===== config.mk =====
export PLATFORM = ihp-sg13g2
export DESIGN_NAME = program_loader
export DESIGN_NICKNAME = d
export VERILOG_FILES = /design/src/rtl/program_loader_pkg.sv /design/src/rtl/program_loader_byte_assembler.sv /design/src/rtl/program_loader.sv
export SDC_FILE = /design/constraint.sdc
export NUM_CORES = 1
export LEC_CHECK = 0
export BUFFER_PORTS_ARGS = -buffer_cell sg13g2_buf_2
export CAP_MARGIN = 30
export CORE_MARGIN = 17
export CORE_UTILIZATION = 45
export CTS_CLUSTER_SIZE = 6
export DETAILED_ROUTE_END_ITERATION = 10
export MAX_ROUTING_LAYER = Metal4
export PLACE_DENSITY = 0.68
export SYNTH_ARGS = -nofsm -noshare
export SYNTH_HDL_FRONTEND = slang
export SYNTH_SLANG_ARGS = --single-unit

===== constraint.sdc =====
create_clock -name clk -period 3.23 [get_ports clk]
set_input_delay 0.646 -clock clk [delete_from_list [all_inputs] [get_ports clk]]
set_output_delay 0.646 -clock clk [all_outputs]
set_load 0.005 [all_outputs]

===== src/rtl/program_loader_pkg.sv =====
// Shared definitions for the program loader: FSM state encoding and word geometry.
package program_loader_pkg;

    localparam int DEF_WIDTH      = 32;
    localparam int DEF_ADD_WIDTH  = 8;
    localparam int BYTES_PER_WORD = DEF_WIDTH / 8;

    typedef enum logic [1:0] {
        IDLE  = 2'd0,
        LOAD  = 2'd1,
        FLUSH = 2'd2,
        DONE  = 2'd3
    } state_t;

    function automatic logic holds_cpu(input state_t s);
        return (s == LOAD) || (s == FLUSH);
    endfunction

endpackage


===== src/rtl/program_loader_byte_assembler.sv =====
// Packs a strobed byte stream into little-endian words; lane 0 is bits [7:0].
module program_loader_byte_assembler #(
    parameter int WIDTH = 32,
    parameter int IDX_W = 2
) (
    input  logic             clk,
    input  logic             rst,
    input  logic             clear,
    input  logic             strobe,
    input  logic [7:0]       byte_in,
    output logic [WIDTH-1:0] word,
    output logic [IDX_W-1:0] byte_idx,
    output logic             word_ready
);

    localparam int BYTES = WIDTH / 8;
    localparam logic [IDX_W-1:0] LAST_IDX = IDX_W'(BYTES - 1);

    logic [WIDTH-1:0] word_q;

    // word and word_ready are combinational so the completing byte can be
    // written to memory on the very next edge without an extra pipeline stage.
    always_comb begin
        // NOTE: default assignment first so no path through the block infers a latch.
        word = word_q;
        for (int i = 0; i < BYTES; i++) begin
            if (byte_idx == IDX_W'(i)) begin
                word[i*8 +: 8] = byte_in;
            end
        end
    end

    assign word_ready = strobe && (byte_idx == LAST_IDX);

    always_ff @(posedge clk or posedge rst) begin
        // NOTE: state is updated with non-blocking assignments so every register
        // samples pre-edge values regardless of statement order.
        if (rst) begin
            word_q   <= '0;
            byte_idx <= '0;
        end else if (clear) begin
            byte_idx <= '0;
        end else if (strobe) begin
            word_q   <= word;
            byte_idx <= (byte_idx == LAST_IDX) ? '0 : byte_idx + 1'b1;
        end
    end

endmodule


===== src/rtl/program_loader.sv =====
// Loads a byte stream into program memory as consecutive words while holding the CPU in reset.
module program_loader
    import program_loader_pkg::*;
#(
    parameter int WIDTH     = DEF_WIDTH,
    parameter int ADD_WIDTH = DEF_ADD_WIDTH,
    parameter int DEPTH     = 2 ** ADD_WIDTH
) (
    input  logic                 clk,
    input  logic                 rst,
    input  logic                 load_en,
    input  logic [7:0]           byte_in,
    input  logic                 byte_valid,
    output logic                 mem_wen,
    output logic [ADD_WIDTH-1:0] mem_addr,
    output logic [WIDTH-1:0]     mem_wdata,
    output logic                 cpu_hold,
    output logic                 busy,
    output logic                 done,
    output logic [ADD_WIDTH:0]   word_count,
    output logic [7:0]           checksum,
    output logic                 err
);

    localparam int BYTES = WIDTH / 8;
    localparam int IDX_W = $clog2(BYTES);
    localparam int CNT_W = ADD_WIDTH + 1;

    state_t state, next_state;
    logic   load_en_q;
    logic   start, accept, leave, full;

    logic [WIDTH-1:0] asm_word;
    logic [IDX_W-1:0] byte_idx;
    logic             word_ready;

    // The low bits of word_count double as the write address, so the address
    // stops advancing exactly when the memory is full and can never wrap.
    assign full = (word_count == CNT_W'(DEPTH));

    always_ff @(posedge clk or posedge rst) begin
        if (rst) begin
            state <= IDLE;
        end else begin
            state <= next_state;
        end
    end

    always_comb begin
        next_state = state;
        start      = 1'b0;
        accept     = 1'b0;
        leave      = 1'b0;
        case (state)
            IDLE, DONE: begin
                if (load_en && !load_en_q) begin
                    next_state = LOAD;
                    start      = 1'b1;
                end
            end
            LOAD: begin
                if (!load_en) begin
                    next_state = FLUSH;
                    leave      = 1'b1;
                end else begin
                    accept = byte_valid;
                end
            end
            FLUSH:   next_state = DONE;
            default: next_state = IDLE;
        endcase
    end

    program_loader_byte_assembler #(
        .WIDTH (WIDTH),
        .IDX_W (IDX_W)
    ) u_assembler (
        .clk        (clk),
        .rst        (rst),
        .clear      (start || leave),
        .strobe     (accept && !full),
        .byte_in    (byte_in),
        .word       (asm_word),
        .byte_idx   (byte_idx),
        .word_ready (word_ready)
    );

    always_ff @(posedge clk or posedge rst) begin
        if (rst) begin
            load_en_q  <= 1'b0;
            mem_wen    <= 1'b0;
            mem_addr   <= '0;
            mem_wdata  <= '0;
            cpu_hold   <= 1'b0;
            busy       <= 1'b0;
            done       <= 1'b0;
            word_count <= '0;
            checksum   <= '0;
            err        <= 1'b0;
        end else begin
            load_en_q <= load_en;
            mem_wen   <= 1'b0;
            cpu_hold  <= holds_cpu(next_state);
            busy      <= holds_cpu(next_state);
            done      <= (next_state == DONE);

            if (start) begin
                word_count <= '0;
                checksum   <= '0;
                err        <= 1'b0;
                mem_addr   <= '0;
            end

            // Bytes past a full memory still count toward the checksum.
            if (accept) begin
                checksum <= checksum ^ byte_in;
                if (full) begin
                    err <= 1'b1;
                end
            end

            if (word_ready) begin
                mem_wen    <= 1'b1;
                mem_addr   <= word_count[ADD_WIDTH-1:0];
                mem_wdata  <= asm_word;
                word_count <= word_count + 1'b1;
            end

            if (leave && (byte_idx != '0)) begin
                err <= 1'b1;
            end
        end
    end

endmodule

Word level (Yosys, flattened, before mapping):

Cells that the tools add are included.

* logic and storage cells: 68
* register bits after elaboration: 98
* input port bits: 12

* mux-type cells: 26
* add/subtract/negate cells: 2
* bitwise gates (word level): 2
* eq/ne operators: 10
* reductions and logical operators: 16

Operators with widths (count)
* 8-bit two-way mux: 7
* 9-bit two-way mux: 2
* 2-bit equality test, second input constant: 6
* 1-bit two-way mux: 11
* 2-bit two-way mux: 5
* 9-bit by 1-bit adder with 9-bit output, second input constant: 1
* 9-bit equality test, second input constant: 1
* 2-bit nonzero test: 4
* 8-bit bitwise XOR: 1
* 2-bit by 1-bit equality test with 1-bit output, second input constant: 3
* 2-bit one-hot mux with 3 select lines: 1
* 1-bit logical AND: 4
* 2-bit logical NOT: 2
* 2-bit by 1-bit adder with 2-bit output, second input constant: 1
* 1-bit logical NOT: 2
* 1-bit logical OR: 2
* 2-bit AND reduction: 1
* 2-bit OR reduction: 1
* 1-bit NOT: 1

Depth between registers and ports, before layout:

* depth in word-level cells: 8
* mapped depth: 8

Cells and area by module:

A second synthesis with hierarchy kept.

* cells, all modules: 340
* area, all modules: 7965.1 µm²

Modules (own cells, without submodules)
* program_loader: cells an instance 218, times used 1, area each 4849.8 µm²
* program_loader_byte_assembler: cells an instance 122, times used 1, area each 3115.3 µm²

Least setup slack after synthesis:

No wires, ideal clock.

* kind: input-to-reg
* start: input byte_valid
* end: register word_count[8]
* arrival time: 1331 ps
* buffers on the path: 1
* library setup time: 118 ps
* path slack: 1781 ps
* required time: 3112 ps
* stages on the path: 6
* path through: and3_2 -> nand4_1 -> buf_4 -> inv_8 -> nand4_1 -> mux2_1

* cells in the longest elaborated chain, start to end: 5
* elaborated cells on any way between the ends: 6
* those cells by class: mux: 3; reduce/logical: 3

RTL lines
* from (decl): line program_loader.sv:13 `input logic byte_valid,`
* 1-bit two-way mux (*): line program_loader.sv:62 `if (!load_en) begin`
* 1-bit two-way mux (*): line program_loader.sv:54 `case (state)`
* 1-bit logical AND (*): line program_loader.sv:81 `.strobe (accept && !full),`
* 1-bit logical AND (*): line program_loader_byte_assembler.sv:33 `assign word_ready = strobe && (byte_idx == LAST_IDX);`
* 9-bit two-way mux / 2-bit nonzero test (equally long branches)
* to (signal assigned): line program_loader.sv:126 `word_count <= word_count + 1'b1;`
* to (decl): line program_loader.sv:20 `output logic [ADD_WIDTH:0] word_count,`

Mark *: on every way between the ends. The rest lies on a longest branch, timed or not.
A chain may end at the register's enable or synchronous reset.

Worst setup path in the final report:

* start: register word_count[0]
* end: register mem_wdata[14]

* cells in the longest elaborated chain, start to end: 4

RTL lines
* 9-bit equality test: line program_loader.sv:39 `assign full = (word_count == CNT_W'(DEPTH));`
* 1-bit logical NOT: line program_loader.sv:81
* 1-bit logical AND: line program_loader.sv:81
* 1-bit logical AND: line program_loader_byte_assembler.sv:33
* to (signal assigned): line program_loader.sv:125 `mem_wdata <= asm_word;`
* to (decl): line program_loader.sv:16 `output logic [WIDTH-1:0] mem_wdata,`

No other way between the ends.

==> metrics.md <==
| Metric | Value |
|---|---|
| Worst reg2reg endpoint | `mem_wdata[14]` |
| Sum of net half-perimeters after detailed placement | `8.62 mm` |
| Clock net sink count | `90` |
| DRT antenna net count | `0` |
| Initial antenna violation count | `0` |
| Standby leakage power | `approximately 480 nW` |
| Worst VDD drop | `a little over 4 mV` |
| Average wire per standard cell | `28.8 µm` |
| Total wire length after detailed routing | `11.3 mm` |
| Flop-to-flop setup slack | `about 1.3 ns` |
| Nature of the critical path startpoint | `flop` |
| Number of antenna diodes | `0` |
| Post-synthesis share of cell area spent on and, or, nand and nor gates | `0.0844` |
| Commonest cells after routing, fill and taps aside | `dfrbpq_1, buf_2, mux2_1` |
| CTS tree | `built` |
| Worst rel slew slack | `0.797` |
| Final setup vio count | `0` |
| Worst setup endpoint | `mem_wdata[14]` |
| Run status | `finished with violations` |
| Worst EP required | `3.44 ns` |
| Die area | `24,700 µm²` |
| Fraction of the cycle the final worst path needs | `0.600` |
| Synth Cell Area | `6840 µm²` |
| Area of combinational cells with multiple inputs | `about 2100 µm²` |
| Number of gates given a new drive strength after cts | `0` |
| Register cell area after layout | `4410 µm²` |
| Distinct cell type count of the synthesized netlist | `29` |
| Final weighted congestion in routability-driven placement | `0.635` |
| Input/output buffers | `73` |
| Unrepaired setup endpoints after global routing | `no` |
| Violated checks | `fanout limit` |
| Drc violations | `0` |
| Tapcells inserted | `0` |
| Synthesized-area fraction occupied by ao, oa, aoi and oai cells | `0.0395` |
| Synth Warn # | `1` |
| Max-fanout violation count | `1` |
| Syn Nets | `296` |
| Num rows | `32` |
| Worst-path maximum fanout | `8` |
| Layout Area Growth over Synthesis | `15.3%` |
| Maximum number of buffers from clock root to sink | `2` |
| Clock latency of the later-clocked register in the worst-skew pair | `around 0.33 ns` |
| Setup CP Type | `flop to flop` |
| Worst setup path startpoint | `word_count[0]` |
| Worst Skew | `around 0.0037 ns` |
| Routed vias/inst | `5.97` |
| Part of the Yosys area used for sequential elements | `0.645` |
| Worst r2r src | `word_count[0]` |
| Max-cap check violation count | `0` |
| Per-instance average area after synthesis | `24.1 µm²` |
| Root buffer cell | `buf_4` |
| Total global routing overflow | `0` |
| Total negative setup slack | `0 ns` |
| TritonRoute pass-1 iters | `4` |
| Most frequent standard cell in the layout excluding fill and tap cells | `dfrbpq_1` |
| Overall global routing resource usage | `0.0902` |
| Dominant combinational cell family by area after synthesis | `multiplexers` |
| Worst Max-Slew Pin Slew | `0.510 ns` |
| Post-CTS Hold Fix Bufs | `0` |
| Final critical path time including I/O delays and setup | `between 1.5 and 2 ns` |
| Core occupancy in the finished layout | `0.530` |
| Post-Place Worst Slack | `1.06 ns` |
| Final WS setup | `1.29 ns` |
| Boundary Pins | `74` |
| Achievable Freq | `around 520 MHz` |
| Clock transition time at the flip-flop clock pins of the worst setup and hold paths | `approximately 0.03 ns` |
| Crit path arrival time | `2.15 ns` |
| Min-Delay Path Depth | `2` |
| Worst min-delay path class | `flop to flop` |
| Pin count of the biggest net entering global routing | `17` |
| Starting density of the core | `0.460` |
| Die span in x | `between 150 and 200 µm` |
| Number of vias in the routed layout | `2,348` |
| Final Slew Violations | `0` |
| Count of state elements after synthesis | `90` |
| Final net count | `401` |
| Pwr dens | `321 nW/µm²` |
| Starting DRT DRC Count | `138` |
| Syn Inst Count | `~280` |
| Most used DFF post-synth | `dfrbpq_1` |
| Total core area | `14,900 µm²` |
| Hold Violations, Final | `0` |
| Via count of the first global-routing pass | `2,624` |
| CTS Buf Count | `17` |
| Wire length of the first global-routing pass | `17.8 mm` |
| Post-synthesis share of cell area spent on xor and xnor gates | `0.0233` |
| Postcts setup bufs | `0` |
| Die boundary height | `157 µm` |
| Share of cells above drive strength 1 | `0.242` |
| # H-tree levels | `4` |
| Number of fill cells in the layout | `804` |
| Number of cell instances on the worst register-to-register path | `7` |
| Fraction of synthesized area in multiplexers | `0.159` |
| Critical Path End Type | `flop` |
-- cells in the mapped netlist (all sizes together) (4+ instances only) --
master,count,area [µm²]
a21oi,6,54.4
mux2,60,1090
nand2,18,134
a21o,4,50.8
nand4,4,43.5
inv,15,94.3
dfrbpq,90,4410
xor2,8,116
nor2,16,116
o21ai,17,154
nand3,15,136
buf,14,240
-- logic make-up after synthesis --
kind of cell    count (synthesis)
mux                            60
flops                          90
compound gates                 28
xor+xnor                       11
buf+inv                        29
simple gates                   66
-- final cells by class --
type | instances | share of cell area
Sequential cell | 90 | 0.559
Multi-Input combinational cell | 165 | 0.266
Timing Repair Buffer | 100 | 0.109
Clock buffer | 17 | 0.0497
Inverter | 15 | 0.0120
Clock inverter | 6 | 0.00414
-- how the worst min path moves through the flow --
| stage | start | to | slack, ns |
|---|---|---|---|
| 2_1_floorplan | mem_addr[0] | mem_addr[0] | 0.27 |
| 3_3_place_gp | mem_addr[2] | mem_addr[2] | 0.28 |
| 3_5_place_dp | mem_addr[7] | mem_addr[7] | 0.28 |
| 4_1_cts | mem_addr[2] | mem_addr[2] | 0.30 |
| 5_1_grt | mem_addr[4] | mem_addr[4] | 0.31 |
| 6_report | mem_addr[1] | mem_addr[1] | 0.30 |
-- worst max-delay path, cell delays in order (launching register included) --
cell and delay (ns):
dfrbpq_1 0.24, nor3_1 0.17, nand4_1 0.29, nand4_1 0.23, buf_1 0.21, buf_1 0.23, buf_1 0.24, mux2_1 0.20
-- stage by stage --
step	instances	area (µm²)	total power, mW	hold WS, ns
2_1_floorplan	284	6840	1.83	0.274
3_3_place_gp	370	7460	1.89	0.279
3_5_place_dp	370	7460	1.90	0.282
4_1_cts	393	7880	2.55	0.299
5_1_grt	393	7880	2.62	0.314
6_report	393	7880	2.53	0.296
-- where the power goes --
part / switching (mW) / internal [mW] / total, mW
logic: 0.0692 / 0.0889 / 0.158
registers: 0.0504 / 1.67 / 1.72
clock network: 0.269 / 0.379 / 0.648
-- routing by layer --
metal | share of wire | vias up | track usage | routed length (µm)
Metal2 | 0.51 | 1065 | 0.149 | 5760
Metal1 | - | 1266 | - | -
Metal4 | 0.0072 | 0 | 0 | 81
Metal5 | 0 | - | - | 0
Metal3 | 0.48 | 17 | 0.115 | 5460
-- flip-flops by register name, indices dropped and copies added (netlist names) --
| name | cells |
|---|---|
| busy | 1 |
| checksum | 8 |
| done | 1 |
| err | 1 |
| load_en_q | 1 |
| mem_addr | 8 |
| mem_wdata | 32 |
| mem_wen | 1 |
| state | 2 |
| u_assembler.byte_idx | 2 |
| u_assembler.word_q | 24 |
| word_count | 9 |
Note: power is estimated with default switching activity, not from simulation.
